[config.mk]
export PLATFORM = ihp-sg13g2
export DESIGN_NAME = mem_access_ctrl_flat
export DESIGN_NICKNAME = d
export VERILOG_FILES = /design/src/rtl/mem_access_ctrl_if.sv /design/src/rtl/mem_access_ctrl.sv /design/src/flat_wrapper.sv
export SDC_FILE = /design/constraint.sdc
export NUM_CORES = 1
export LEC_CHECK = 0
export BUFFER_PORTS_ARGS = -buffer_cell sg13g2_buf_2
export CAP_MARGIN = 20
export CORE_MARGIN = 20
export CORE_UTILIZATION = 51
export CTS_CLUSTER_SIZE = 8
export DETAILED_ROUTE_END_ITERATION = 8
export PLACE_DENSITY = 0.85
export SYNTH_ARGS = -nofsm -noshare
export SYNTH_HDL_FRONTEND = slang
export SYNTH_SLANG_ARGS = --single-unit
[constraint.sdc]
create_clock -name clk -period 1.5 [get_ports clk]
set_clock_uncertainty 0.2 [all_clocks]
set_input_delay 0.075 -clock clk [delete_from_list [all_inputs] [get_ports clk]]
set_output_delay 0.075 -clock clk [all_outputs]
set_load 0.1 [all_outputs]
[src/rtl/mem_access_ctrl_if.sv]
// Host request/response and 8x8 bit-cell array bus of mem_access_ctrl.
// Handshake: a request is taken at a rising edge where ready=1 and req=1; done pulses for one cycle when it completes.
interface mem_access_ctrl_if;
  logic       req;
  logic       we;
  logic [2:0] addr;
  logic [7:0] wdata;
  logic       ready;
  logic       done;
  logic [7:0] rdata;
  logic [7:0] row_sel;
  logic       rw;
  logic [7:0] din;
  logic [7:0] dout;

  modport slave (
    input  req, we, addr, wdata, dout,
    output ready, done, rdata, row_sel, rw, din
  );

  modport master (
    output req, we, addr, wdata, dout,
    input  ready, done, rdata, row_sel, rw, din
  );
endinterface

[src/rtl/mem_access_ctrl.sv]
// Single-access controller for an 8x8 bit-cell array: one host read or write at a time,
// with a fixed row-select hold per operation and a one-cycle done pulse.
module mem_access_ctrl #(
  parameter int unsigned WR_HOLD   = 2,
  parameter int unsigned RD_SETTLE = 1
) (
  input  logic                 clk,
  input  logic                 rst,
  mem_access_ctrl_if.slave     bus,
  output logic [1:0]           state_dbg
);

  typedef enum logic [1:0] {
    IDLE  = 2'd0,
    WRITE = 2'd1,
    READ  = 2'd2,
    DONE  = 2'd3
  } state_t;

  localparam logic [3:0] WR_LOAD = 4'(WR_HOLD - 1);
  localparam logic [3:0] RD_LOAD = 4'(RD_SETTLE - 1);

  state_t     state;
  state_t     state_nxt;
  logic [3:0] cnt;
  logic [3:0] cnt_nxt;
  logic [2:0] row;
  logic [7:0] din_q;
  logic [7:0] rdata_q;
  logic       ready;
  logic       accept;
  logic       read_last;

  // ready is gated by rst so the host never sees an idle controller while reset is held
  assign ready     = (state == IDLE) && !rst;
  assign accept    = ready && bus.req;
  assign read_last = (state == READ) && (cnt == 4'd0);

  always_ff @(posedge clk or posedge rst) begin
    if (rst) begin
      state   <= IDLE;
      cnt     <= 4'd0;
      row     <= 3'd0;
      din_q   <= 8'd0;
      rdata_q <= 8'd0;
    end else begin
      state <= state_nxt;
      cnt   <= cnt_nxt;
      if (accept) begin
        row <= bus.addr;
        if (bus.we) din_q <= bus.wdata;
      end
      if (read_last) rdata_q <= bus.dout;
    end
  end

  // cnt counts down the remaining cycles of WRITE/READ; zero means this is the last one
  always_comb begin
    state_nxt = state;
    cnt_nxt   = cnt;
    case (state)
      IDLE: begin
        cnt_nxt = 4'd0;
        if (accept) begin
          if (bus.we) begin
            state_nxt = WRITE;
            cnt_nxt   = WR_LOAD;
          end else begin
            state_nxt = READ;
            cnt_nxt   = RD_LOAD;
          end
        end
      end
      WRITE, READ: begin
        if (cnt == 4'd0) state_nxt = DONE;
        else             cnt_nxt   = cnt - 4'd1;
      end
      DONE: begin
        state_nxt = IDLE;
        cnt_nxt   = 4'd0;
      end
      default: begin
        state_nxt = IDLE;
        cnt_nxt   = 4'd0;
      end
    endcase
  end

  // rw and row_sel both derive from state, so rw only moves on edges where row_sel is zero before or after
  assign bus.ready   = ready;
  assign bus.done    = (state == DONE);
  assign bus.row_sel = ((state == WRITE) || (state == READ)) ? (8'd1 << row) : 8'd0;
  assign bus.rw      = (state == WRITE);
  assign bus.din     = din_q;
  assign bus.rdata   = rdata_q;
  assign state_dbg   = state;

endmodule

[src/flat_wrapper.sv]
// flat-port wrapper written by rule: the top's interface ports become plain ports
module mem_access_ctrl_flat 
#(
  parameter int unsigned WR_HOLD   = 2,
  parameter int unsigned RD_SETTLE = 1
)
  (clk, rst, state_dbg, bus_req, bus_we, bus_addr, bus_wdata, bus_dout, bus_ready, bus_done, bus_rdata, bus_row_sel, bus_rw, bus_din);
  mem_access_ctrl_if bus_i ();
  input  logic clk;
  input  logic rst;
  output logic [1:0] state_dbg;
  input wire logic [$bits(bus_i.req)-1:0] bus_req;
  input wire logic [$bits(bus_i.we)-1:0] bus_we;
  input wire logic [$bits(bus_i.addr)-1:0] bus_addr;
  input wire logic [$bits(bus_i.wdata)-1:0] bus_wdata;
  input wire logic [$bits(bus_i.dout)-1:0] bus_dout;
  output wire logic [$bits(bus_i.ready)-1:0] bus_ready;
  output wire logic [$bits(bus_i.done)-1:0] bus_done;
  output wire logic [$bits(bus_i.rdata)-1:0] bus_rdata;
  output wire logic [$bits(bus_i.row_sel)-1:0] bus_row_sel;
  output wire logic [$bits(bus_i.rw)-1:0] bus_rw;
  output wire logic [$bits(bus_i.din)-1:0] bus_din;
  assign bus_i.req = bus_req;
  assign bus_i.we = bus_we;
  assign bus_i.addr = bus_addr;
  assign bus_i.wdata = bus_wdata;
  assign bus_i.dout = bus_dout;
  assign bus_ready = bus_i.ready;
  assign bus_done = bus_i.done;
  assign bus_rdata = bus_i.rdata;
  assign bus_row_sel = bus_i.row_sel;
  assign bus_rw = bus_i.rw;
  assign bus_din = bus_i.din;
  mem_access_ctrl #(.WR_HOLD(WR_HOLD), .RD_SETTLE(RD_SETTLE)) u_core (.clk(clk), .rst(rst), .bus(bus_i), .state_dbg(state_dbg));
endmodule
[ihp-sg13g2_excerpts/config.mk]
# Some lines of ihp-sg13g2/config.mk
# The design's config.mk overrides what is set with ?=.
export DONT_USE_CELLS += \
sg13g2_lgcp_1 \
sg13g2_sighold \
sg13g2_slgcp_1 \
sg13g2_dfrbp_2
export IO_PLACER_V ?= Metal2
export IO_PLACER_H ?= Metal3
export MIN_ROUTING_LAYER    ?= Metal2
export MAX_ROUTING_LAYER    ?= Metal5
[ihp-sg13g2_excerpts/tech.lef]
# Some lines of ihp-sg13g2/lef/sg13g2_tech.lef
LAYER Metal2
  TYPE ROUTING ;
  DIRECTION VERTICAL ;
  PITCH 0.48 ;
  WIDTH 0.20 ;
END Metal2
LAYER Metal3
  TYPE ROUTING ;
  DIRECTION HORIZONTAL ;
  PITCH 0.42 ;
  WIDTH 0.20 ;
END Metal3
LAYER Metal4
  TYPE ROUTING ;
  DIRECTION VERTICAL ;
  PITCH 0.48 ;
  WIDTH 0.20 ;
END Metal4
LAYER Metal5
  TYPE ROUTING ;
  DIRECTION HORIZONTAL ;
  PITCH 0.42 ;
  WIDTH 0.20 ;
END Metal5
# Some lines of ihp-sg13g2/lef/sg13g2_stdcell.lef
SITE CoreSite
  CLASS CORE ;
  SIZE 0.48 BY 3.78 ;
END CoreSite
[ihp-sg13g2_excerpts/setRC.tcl]
# Some lines of ihp-sg13g2/setRC.tcl
# Resistance in kohm and capacitance in pF, per um of wire. Final timing uses extracted values instead.
set_layer_rc -layer Metal2 -resistance 2.53519E-03 -capacitance 1.69121E-04
set_layer_rc -layer Metal3 -resistance 1.54329E-03 -capacitance 1.82832E-04
set_layer_rc -layer Metal4 -resistance 6.31424E-04 -capacitance 1.66454E-04
set_layer_rc -layer Metal5 -resistance 6.84051E-04 -capacitance 8.57431E-05
set_wire_rc -signal -resistance 2.07259E-03 -capacitance 1.73072E-04
set_wire_rc -clock -resistance 2.48603E-03 -capacitance 1.44812E-04
[ihp-sg13g2_excerpts/cells.lib]
/* An excerpt, not the whole library; the values are those that the flow read. Cells: for some kinds
   of gate, the type with the most instances after synthesis of the first run. It also covers part
   of the worst setup path after synthesis of the first run. Some of that path's arcs have their
   delay table, in full. Further tables are examples, with their first few index points only. Other
   cells, attributes and tables are omitted. */
/* ihp-sg13g2/lib/sg13g2_stdcell_typ_1p20V_25C.lib */
library (sg13g2_stdcell_typ_1p20V_25C) {
  delay_model : table_lookup;
  capacitive_load_unit (1,pf);
  leakage_power_unit : "1pW";
  time_unit : "1ns";
  voltage_unit : "1V";
  nom_temperature : 25;
  nom_voltage : 1.2;
  operating_conditions (sg13g2_stdcell_typ_1p20V_25C) {
    process : 1;
    temperature : 25;
    voltage : 1.2;
  }
  lu_table_template (TIMING_DELAY_7x7ds1) {
    variable_1 : input_net_transition;
    variable_2 : total_output_net_capacitance;
  }
  power_lut_template (passive_POWER_7x1ds1) {
    variable_1 : input_transition_time;
  }
  cell (sg13g2_dfrbpq_1) {
    area : 48.9888;
    cell_leakage_power : 510.516;
    pin (Q) {
      direction : "output";
      function : "IQ";
      max_capacitance : 0.3;
      timing () {
        related_pin : "CLK";
        timing_sense : non_unate;
        timing_type : rising_edge;
        cell_rise (TIMING_DELAY_7x7ds1) {
          index_1 ("0.0186, 0.0966, 0.174, 0.3294, 0.6408, 1.263, 2.5074");
          index_2 ("0.001, 0.0234, 0.039, 0.0648, 0.108, 0.18, 0.3");
          values ( \
            "0.156312, 0.221556, 0.264872, 0.336742, 0.456284, 0.655461, 0.98727", \
            "0.193883, 0.259702, 0.303134, 0.374646, 0.494267, 0.693571, 1.02603", \
            "0.219552, 0.28525, 0.328671, 0.400172, 0.519756, 0.718981, 1.05283", \
            "0.258003, 0.323679, 0.367198, 0.438686, 0.558207, 0.75734, 1.0894", \
            "0.313349, 0.378983, 0.422406, 0.494019, 0.613563, 0.812697, 1.14462", \
            "0.389671, 0.455303, 0.498808, 0.570266, 0.689911, 0.889149, 1.22102", \
            "0.492522, 0.55849, 0.601935, 0.673454, 0.793027, 0.992345, 1.32417" \
          );
        }
      }
    }
    pin (CLK) {
      direction : "input";
      capacitance : 0.00276968;
      internal_power () {
        rise_power (passive_POWER_7x1ds1) {
          index_1 ("0.0186, 0.0966, 0.174");
          values ( \
            "0.0110468, 0.0106605, 0.0106869" \
          );
        }
      }
    }
    pin (D) {
      direction : "input";
      capacitance : 0.00141962;
    }
    pin (RESET_B) {
      direction : "input";
      capacitance : 0.00508666;
    }
    ff (IQ,IQN) {
      clear : "RESET_B'";
      clocked_on : "CLK";
      next_state : "D";
    }
  }
  cell (sg13g2_mux2_1) {
    area : 18.144;
    cell_leakage_power : 246.339;
    pin (X) {
      direction : "output";
      function : "(!S*A0)+(S*A1)";
      max_capacitance : 0.3;
    }
    pin (A0) {
      direction : "input";
      capacitance : 0.00278055;
    }
    pin (A1) {
      direction : "input";
      capacitance : 0.00288461;
    }
    pin (S) {
      direction : "input";
      capacitance : 0.00505031;
    }
  }
  cell (sg13g2_nor3_1) {
    area : 9.072;
    cell_leakage_power : 95.0841;
    pin (Y) {
      direction : "output";
      function : "!(A+B+C)";
      max_capacitance : 0.3;
    }
    pin (A) {
      direction : "input";
      capacitance : 0.00301098;
    }
    pin (B) {
      direction : "input";
      capacitance : 0.00302226;
    }
    pin (C) {
      direction : "input";
      capacitance : 0.00289876;
    }
  }
  cell (sg13g2_xnor2_1) {
    area : 14.5152;
    pin (Y) {
      direction : "output";
      function : "!(A^B)";
      max_capacitance : 0.3;
      timing () {
        related_pin : "A";
        timing_sense : non_unate;
        timing_type : combinational;
        cell_fall (TIMING_DELAY_7x7ds1) {
          index_1 ("0.0186, 0.0966, 0.174, 0.3294, 0.6408, 1.263, 2.5074");
          index_2 ("0.001, 0.0234, 0.039, 0.0648, 0.108, 0.18, 0.3");
          values ( \
            "0.0484446, 0.143705, 0.208369, 0.315082, 0.493501, 0.790725, 1.28599", \
            "0.0771565, 0.180533, 0.245791, 0.352727, 0.531286, 0.828727, 1.32394", \
            "0.0959418, 0.212407, 0.280224, 0.388321, 0.567113, 0.86474, 1.36094", \
            "0.121883, 0.265173, 0.340749, 0.455482, 0.637752, 0.935898, 1.43133", \
            "0.155637, 0.347975, 0.440099, 0.571461, 0.76965, 1.07788, 1.57575", \
            "0.196642, 0.470174, 0.590158, 0.755653, 0.989255, 1.33343, 1.85695", \
            "0.25427, 0.635361, 0.806141, 1.02867, 1.32892, 1.74617, 2.34417" \
          );
        }
      }
    }
    pin (A) {
      direction : "input";
      capacitance : 0.00562179;
    }
    pin (B) {
      direction : "input";
      capacitance : 0.00508831;
    }
  }
}
* Cells and area after synthesis of the first run, for the excerpt's cell types
** Cells by type
- dfrbpq_1 :: count 25, total area 1224.7 um^2
- mux2_1 :: count 19, total area 344.7 um^2
- nor3_1 :: count 7, total area 63.5 um^2
- xnor2_1 :: count 1, total area 14.5 um^2
- types not in the excerpt (15) :: count 35, total area 328.3 um^2
- all cells :: count 87, total area 1975.8 um^2

* Slew, load and delay along the worst setup path after synthesis of the first run
Ideal clock, no wire load.
** Start of the path
- Kind :: flip-flop to output port
- Launch clock arrival :: 0.0000 ns
** Arcs
- dfrbpq_1 :: arc CLK -> Q, edges rise -> rise, input slew 0.0000 ns, fanout 8, load 0.1227 pF, arc delay 0.4878 ns
- xnor2_1 :: arc A -> Y, edges rise -> fall, input slew 0.5012 ns, fanout 10, load 0.0278 pF, arc delay 0.3345 ns
- nor4_1 :: arc D -> Y, edges fall -> rise, input slew 0.2366 ns, fanout 1, load 0.1000 pF, arc delay 1.3184 ns
** End of the path
- Arrival time :: 2.1407 ns
- Data required time :: 1.2250 ns
- Slack :: -0.9157 ns

==> run summary, run 1 <==
Largest net degree at the start of global routing = 9
Worst skew pair latency = 0.20 ns
Reg-to-reg setup timing slack = 0.07 ns
Final period util = 0.981
Startpoint types = input pin
Crit path cell chain = dlygate4sd3_1 -> buf_2 -> nor2b_1 -> nand3_1 -> dlygate4sd3_1 -> a22oi_1
Root buffer cell = buf_2
Post-layout minimum cycle time = 1.47 ns
CTS tree = done
Fmax = 680 MHz
GRT Util Overall = 0.0623
Row Count = 15
Gr ovfl total = 0
HP Class = reg -> reg
Nets = 203
R2r endpoint = u_core.cnt[0]
Final Hold Viols = 0
Starting Density = 0.563
Slew Limit Fails = 0
Number of DRC markers in iteration 0 = 79
Synthesized flop and latch total = 25
Vias post-DR = 1,007
Largest fanout on the critical path = 3
Via density = 5.56
Global-route wire length before repair = 6990 microns
Cell Area, Synth = 1980 sq um
Post-synth top area cell = dfrbpq_1
Post-Syn Nets = 110
Simple logic cell fraction of the synthesized area = 0.143
Clock Sinks = 25
Max cap viols = 0
Top delay family on crit path = buffers and inverters
Max-fanout violation count = 0
Wire length on Metal2 = 2900 microns
Share of layout cells above drive strength 1 = 0.387
Setup WS pre-CTS = 0.130 ns
Wire per inst = 27.9 microns
Hold path start = u_core.bus.din[3]
Clock-pin slew on the worst setup and hold paths = 0.08 ns
Post-synthesis mux area share = 0.174
Synth unique cells = 19
Most common cell after layout, fill and taps aside = buf_2
Max transition margin = 0.906
Final ANT Viol Nets = 0
Worst-margin pin slew = 0.235 ns
Pwr dens = 1240 nW/um^2
Final GP Congestion = 0.573
# setup viols final = 0
Die Area = 10,500 sq um
Status = completed
Xor and xnor area share after synthesis = 0.00735
Initial antenna violation count = 0
Final worst slack = 0.0284 ns
Tap Count = 0
Drt pass-1 iters = 4
Num CTS Buffers = 5
Post-Layout Cell Count = 181
P_leak = 62.8 nW
Most frequent cells in the layout = buf_2 (57), dlygate4sd3_1 (24), dfrbpq_1 (23)
Most frequent CP cell = dlygate4sd3_1
Synth-to-Final Area Change = 53.6%
WL final = 5060 microns
Mean Syn Cell Area = 22.7 sq um
Sequential area share after synthesis = 0.620
Detail Placement HPWL = 3430 microns
Drc violations = 0
Synth warnings = 1
Vias in the first global route = 974
Hold-critical path depth = 1
Setup crit end kind = flip-flop
Maximum vdd ir drop = 10,100 uV
Crit Path Category = in -> reg
Hold EP = u_core.bus.din[3]
Complex-gate fraction of the synthesized area = 0.0293
Die Wd = 102 microns
R2R cell count = 4
Largest family of logic cells by synthesized area = multiplexers
Buf/Inv on CP = 3
Die Y = 102 microns
CP required = 1.37 ns
R2r startpoint = u_core.state_dbg[0]
Ports = 52
H-tree levels = 2
Max clock buf depth = 2
Wire length on Metal3 = 1880 microns
Cell count after synthesis = 87
Routed Metal4 length = 275 microns
Synth area leaders = dfrbpq_1 (62%), mux2_1 (17%), nor3_1 (3.2%)
Crit-path slowest cell = dlygate4sd3_1
CP max stage delay = 0.45 ns
Placed Cells = 142
Yosys top cell area share = 0.620
Crit path DAT = 1.34 ns
# diodes = 0
Core Area = 3510 sq um
Port bufs = 51
-- cell families after synthesis --
family                    Yosys count
DFF                                25
muxes                              19
and+or+nand+nor                    30
xor gates and xnor gates            1
buffers and inverters               6
AOI/OAI and AO/OA                   6
-- final cells by class --
cell class                      instances  area [sq um]
Clock buffer                            5          45.4
Clock inverter                          3          16.3
Fill cell                             101           475
Inverter                                4          21.8
Multi-Input combinational cell         56           757
Sequential cell                        25          1230
Timing Repair Buffer                   88           967
-- state kept, by name, summed over array words and instances, names as in the netlist --
name and cells:
u_core.bus.din 8, u_core.bus.rdata 8, u_core.cnt 4, u_core.row 3, u_core.state_dbg 2
-- timing repair --
item                       in CTS  in global routing
setup buffers                   0                  7
hold endpoints to repair       22                  0
hold buffers                   24                  0
setup endpoints to repair       0                  7
gates resized for setup         0                  3
-- stage by stage --
stage | hold slack [ns] | setup TNS, ns | util | power (mW) | area, sq um
floorplan | 0.00625 | -0.457 | - | 3.03 | 2030
global placement | 0.0663 | 0 | 0.715 | 3.38 | 2510
detailed placement | 0.0678 | 0 | 0.715 | 3.42 | 2510
CTS | 0.126 | 0 | 0.844 | 3.66 | 2960
global route | 0.137 | -0.0299 | 0.865 | 3.88 | 3040
finish | 0.128 | 0 | 0.865 | 3.76 | 3040
-- metal layers --
metal | track usage | part of all wire
Metal3 | 0.0862 | 0.37
Metal2 | 0.175 | 0.57
Metal5 | 0 | 0
Metal4 | 0 | 0.054
-- worst reg2reg max path: stages (launching register included) --
cell,delay [ns]
dfrbpq_2,0.24
nor2_1,0.16
nand3_1,0.16
dlygate4sd3_1,0.45
a22oi_1,0.10
-- how the worst max path moves through the flow --
stage	start	end	slack (ns)	cells past startpoint
after floorplan	u_core.state_dbg[1]	bus_row_sel[1]	-0.18	3
after global placement	u_core.cnt[0]	u_core.bus.rdata[5]	0.26	4
after detailed placement	u_core.cnt[0]	u_core.bus.rdata[0]	0.13	4
after CTS	u_core.state_dbg[1]	bus_row_sel[1]	0.02	4
after global routing	u_core.state_dbg[0]	bus_row_sel[1]	-0.02	4
final	bus_req	u_core.cnt[0]	0.03	6
-- cell usage after synthesis (all sizes together) --
library cell,n
a21oi,2
a22oi,2
and2,1
buf,2
dfrbpq,25
inv,4
mux2,19
nand2,3
nand2b,5
nand3,2
nand3b,3
nor2,5
nor2b,1
nor3,7
nor4,2
o21ai,2
or2,1
xnor2,1
-- report_power, final --
| group | internal, mW | switching (mW) |
|---|---|---|
| Combinational | 0.568 | 1.51 |
| Clock | 0.0733 | 0.144 |
| Sequential | 1.30 | 0.167 |
Power figures use the tool's default switching activity.
==> inputs of run 2 (changes only) <==
- PLACE_DENSITY: 0.85 -> 0.95
- REMOVE_ABC_BUFFERS: unset -> 1
==> run summary, run 2 (synthesis gave the netlist of run 1 again) <==
Status = completed (unchanged)
# setup viols final = 0 (unchanged)
GRT Util Overall = 0.0637 (was 0.0623)
Global-route wire length before repair = 6950 microns (was 6990 microns)
Via density = 5.54 (was 5.56)
H-tree levels = 2 (unchanged)
WL final = 4800 microns (was 5060 microns)
Largest net degree at the start of global routing = 9 (unchanged)
Ports = 52 (unchanged)
Largest fanout on the critical path = 8 (was 3)
Setup WS pre-CTS = 0.213 ns (was 0.130 ns)
Starting Density = 0.563 (unchanged)
Post-layout minimum cycle time = 1.44 ns (was 1.47 ns)
Num CTS Buffers = 5 (unchanged)
Final ANT Viol Nets = 0 (unchanged)
Drt pass-1 iters = 4 (unchanged)
Synth-to-Final Area Change = 48.6% (was 53.6%)
Gr ovfl total = 0 (unchanged)
Max transition margin = 0.904 (was 0.906)
Final GP Congestion = 0.598 (was 0.573)
TNS Setup = 0 ns (unchanged)
# diodes = 0 (unchanged)
Fmax = 693 MHz (was 680 MHz)
HP Class = in -> reg (was reg -> reg)
Most frequent cells in the layout = buf_2 (53), dfrbpq_1 (25), dlygate4sd3_1 (23) (was buf_2 (57), dlygate4sd3_1 (24), dfrbpq_1 (23))
Startpoint types = flip-flop (was input pin)
Slew Limit Fails = 0 (unchanged)
Worst-margin pin slew = 0.240 ns (was 0.235 ns)
Drc violations = 0 (unchanged)
Max-fanout violation count = 0 (unchanged)
Post-Layout Cell Count = 176 (was 181)
Die Y = 102 microns (unchanged)
Die Wd = 102 microns (unchanged)
Clock-pin slew on the worst setup and hold paths = 0.07 ns (was 0.08 ns)
Detail Placement HPWL = 3640 microns (was 3430 microns)
Die Area = 10,500 sq um (unchanged)
CP required = 1.22 ns (was 1.37 ns)
Row Count = 15 (unchanged)
Clock Sinks = 25 (unchanged)
Maximum vdd ir drop = 7860 uV (was 10,100 uV)
Vias in the first global route = 957 (was 974)
Most common cell after layout, fill and taps aside = buf_2 (unchanged)
Initial antenna violation count = 0 (unchanged)
Fin area = 2940 sq um (was 3040 sq um)
Vias post-DR = 975 (was 1,007)
Share of layout cells above drive strength 1 = 0.330 (was 0.387)
Final period util = 0.962 (was 0.981)
DP Area = 2450 sq um (was 2510 sq um)
Tap Count = 0 (unchanged)
Core Area = 3510 sq um (unchanged)
Wire per inst = 27.3 microns (was 27.9 microns)
P_leak = 65.9 nW (was 62.8 nW)
Pwr dens = 1250 nW/um^2 (was 1240 nW/um^2)
Setup crit end kind = output port (was flip-flop)
Port bufs = 51 (unchanged)
Crit path DAT = 1.17 ns (was 1.34 ns)
Root buffer cell = buf_2 (unchanged)
Crit Path Category = reg -> out (was in -> reg)
Number of DRC markers in iteration 0 = 83 (was 79)
Final worst slack = 0.0565 ns (was 0.0284 ns)
Placed Cells = 142 (unchanged)
WHS = 0.0208 ns (was 0.128 ns)
Worst skew pair latency = 0.20 ns (about the same)
Final Hold Viols = 0 (unchanged)
CTS tree = done (unchanged)
Max clock buf depth = 2 (unchanged)
Nets = 198 (was 203)
Max cap viols = 0 (unchanged)
[run 2: cell types whose count changed in the layout (fill, tap and decap cells not counted), sizes merged]
| cell | delta |
|---|---|
| buf | -4 |
| dlygate4sd3 | -1 |
[run 2: layer usage]
metal	GRT usage	wire length [microns]
Metal2	0.172	2560
Metal3	0.0934	2050
Metal4	0	190
Metal5	0	0
[run 2: stage by stage]
step / total power [mW] / util
detailed placement: 3.38 / 0.699
finish: 3.66 / 0.836
CTS: 3.62 / 0.824
floorplan: 2.97 / -
global placement: 3.33 / 0.699
global route: 3.78 / 0.836
[run 2: power breakdown]
group / switching [mW] / internal (mW)
registers: 0.148 / 1.30
logic: 1.47 / 0.535
clock network: 0.139 / 0.0731
[run 2: critical path, stage by stage, from the launching register on]
cell	delay, ns
dfrbpq_1	0.28
xnor2_1	0.17
buf_1	0.11
nor3_1	0.17
buf_4	0.23
[run 2: worst paths after layout]
kind	start	endpoint	slack (ns)	depth (start not counted)
setup / recovery	u_core.state_dbg[1]	bus_row_sel[2]	0.06	4
hold / removal	bus_req	u_core.state_dbg[0]	0.02	4
setup reg to reg	u_core.state_dbg[1]	u_core.cnt[0]	0.09	4
hold reg to reg	u_core.bus.din[7]	u_core.bus.din[7]	0.13	1
max in group asynchronous	rst	u_core.bus.rdata[6]	0.41	4
min in group asynchronous	rst	u_core.row[2]	0.41	3
[run 2: layout make-up]
cell class / instances / area, sq um
multi-input cells: 56 / 700
inverters: 4 / 21.8
flip-flops and latches: 25 / 1220
clock buffers: 5 / 45.4
repair buffers: 83 / 927
fillers: 119 / 575
clock inverters: 3 / 16.3
[run 2: what timing repair did]
| action | in CTS | in global routing |
|---|---|---|
| hold buffers | 23 | 0 |
| setup buffers | 0 | 3 |
| endpoints found under the hold margin | 22 | 0 |
| setup endpoints to repair | 0 | 4 |
| resized for setup | 0 | 4 |
==> inputs of run 3 (changes only) <==
- CELL_PAD_IN_SITES_DETAIL_PLACEMENT: unset -> 1
- CELL_PAD_IN_SITES_GLOBAL_PLACEMENT: unset -> 1
- CORE_ASPECT_RATIO: unset -> 1.25
- CORE_UTILIZATION: 51 -> 41
==> run summary, run 3 (synthesis gave the netlist of run 1 again) <==
Status = completed (unchanged)
Top delay family on crit path = buffers and inverters (unchanged)
CP max stage delay = 0.44 ns (was 0.28 ns)
H-tree levels = 2 (unchanged)
Maximum vdd ir drop = 5880 uV (was 7860 uV)
Vias post-DR = 953 (was 975)
Core Area = 4450 sq um (was 3510 sq um)
Most common cell after layout, fill and taps aside = buf_2 (unchanged)
Crit Path Category = in -> reg (was reg -> out)
Clock Sinks = 25 (unchanged)
Gr ovfl total = 0 (unchanged)
Row Count = 19 (was 15)
Worst-margin pin slew = 0.235 ns (was 0.240 ns)
Vias in the first global route = 1,023 (was 957)
Worst path depth = 6 (was 4)
Die Y = 118 microns (was 102 microns)
Startpoint types = input pin (was flip-flop)
Max-fanout violation count = 0 (unchanged)
Starting Density = 0.444 (was 0.563)
HP Class = in -> reg (unchanged)
Final GP Congestion = 0.537 (was 0.598)
CP required = 1.37 ns (was 1.22 ns)
Max cap viols = 0 (unchanged)
Buf/Inv on CP = 3 (was 2)
# diodes = 0 (unchanged)
CTS tree = done (unchanged)
Layout Utilization = 0.667 (was 0.836)
Slew Limit Fails = 0 (unchanged)
Routed Metal4 length = 28 microns (was 190 microns)
Most frequent CP cell = dlygate4sd3_1
Setup crit end kind = flip-flop (was output port)
TNS Setup = 0 ns (unchanged)
RSZ-0062 raised after global routing = true
Die Area = 12,000 sq um (was 10,500 sq um)
Largest fanout on the critical path = 3 (was 8)
Wire length on Metal2 = 3370 microns (was 2560 microns)
Wire length on Metal3 = 1890 microns (was 2050 microns)
Ports = 52 (unchanged)
Crit path cell chain = dlygate4sd3_1 -> buf_2 -> nor2b_1 -> nand3_1 -> dlygate4sd3_1 -> a22oi_1 (was xnor2_1 -> buf_1 -> nor3_1 -> buf_4)
Post-layout minimum cycle time = 1.43 ns (was 1.44 ns)
Fillers = 261 (was 119)
R2R cell count = 4 (unchanged)
Share of layout cells above drive strength 1 = 0.331 (was 0.330)
Sequential Area = 1220 sq um (unchanged)
Clock-pin slew on the worst setup and hold paths = 0.05 ns (was 0.07 ns)
Wire per inst = 30.2 microns (was 27.3 microns)
Detail Placement HPWL = 3780 microns (was 3640 microns)
Drt pass-1 iters = 4 (unchanged)
Hold-critical path depth = 4 (unchanged)
Final period util = 0.954 (was 0.962)
Global-route wire length before repair = 7770 microns (was 6950 microns)
P_leak = 101 nW (was 65.9 nW)
Die Wd = 102 microns (about the same)
Tap Count = 0 (unchanged)
Final Hold Viols = 0 (unchanged)
WL final = 5290 microns (was 4800 microns)
Most frequent cells in the layout = buf_2 (47), dfrbpq_1 (25), dlygate4sd3_1 (23) (was buf_2 (53), dfrbpq_1 (25), dlygate4sd3_1 (23))
Num CTS Buffers = 5 (unchanged)
Nets = 197 (was 198)
Crit-path slowest cell = dlygate4sd3_1 (was dfrbpq_1)
Max transition margin = 0.906 (was 0.904)
Number of DRC markers in iteration 0 = 40 (was 83)
Drc violations = 0 (unchanged)
Port bufs = 51 (unchanged)
Pwr dens = 1270 nW/um^2 (was 1250 nW/um^2)
# setup viols final = 0 (unchanged)
Worst skew pair latency = 0.20 ns (about the same)
Crit path DAT = 1.31 ns (was 1.17 ns)
Fmax = 699 MHz (was 693 MHz)
Initial antenna violation count = 0 (unchanged)
Max clock buf depth = 2 (unchanged)
GRT Util Overall = 0.0617 (was 0.0637)
Final ANT Viol Nets = 0 (unchanged)
Root buffer cell = buf_4 (was buf_2)
Via density = 5.45 (was 5.54)
Synth-to-Final Area Change = 50.2% (was 48.6%)
Area of the multi-input gates = 706 sq um (was 700 sq um)
Largest net degree at the start of global routing = 9 (unchanged)
## run 3: metrics by stage
stage | instance area, sq um | cells | total power [mW] | hold WS [ns] | worst slack (ns)
finish | 2970 | 175 | 3.76 | 0.0347 | 0.0689
global route | 2970 | 175 | 3.90 | 0.0490 | -0.00787
CTS | 2920 | 173 | 3.72 | 0.0179 | 0.0185
detailed placement | 2450 | 142 | 3.39 | 0.0689 | 0.200
global placement | 2450 | 142 | 3.34 | 0.0667 | 0.228
floorplan | 1950 | 85 | 2.97 | 0.00631 | -0.916
## run 3: final cells by class
| type | instances | area share |
|---|---|---|
| Clock buffer | 5 | 0.0244 |
| Inverter | 4 | 0.00733 |
| Timing Repair Buffer | 82 | 0.312 |
| Clock inverter | 3 | 0.00550 |
| Sequential cell | 25 | 0.413 |
| Multi-Input combinational cell | 56 | 0.238 |
## run 3: final timing paths
kind | start | to | slack [ns]
hold / removal | bus_req | u_core.state_dbg[0] | 0.03
setup reg to reg | u_core.state_dbg[0] | u_core.cnt[0] | 0.08
min in group asynchronous | rst | u_core.state_dbg[0] | 0.44
setup / recovery | rst | u_core.cnt[0] | 0.07
hold reg to reg | u_core.bus.rdata[1] | u_core.bus.rdata[1] | 0.12
max in group asynchronous | rst | u_core.bus.rdata[1] | 0.38
## run 3: power breakdown
part	switching (mW)	total, mW	internal [mW]
clock	0.149	0.279	0.129
sequential	0.155	1.46	1.30
combinational	1.48	2.03	0.544
total	1.79	3.76	1.98
## run 3: metal layers
layer	GRT usage	up-vias	share of wire
Metal4	0	0	0.0053
Metal2	0.185	446	0.64
Metal1	-	501	-
Metal5	0	-	0
Metal3	0.0775	6	0.36
## run 3: tightest hold or removal path: stages
cell     delay [ns]
buf_2          0.05
nor2b_1        0.09
nand3_1        0.08
nand3_1        0.09
## run 3: repair_timing
action,in CTS,in global routing
gates resized for setup,1,5
hold buffers,23,0
pin swaps,0,1
cloned,0,0
hold endpoints to repair,22,0
setup buffers,0,2
setup endpoints to repair,1,6
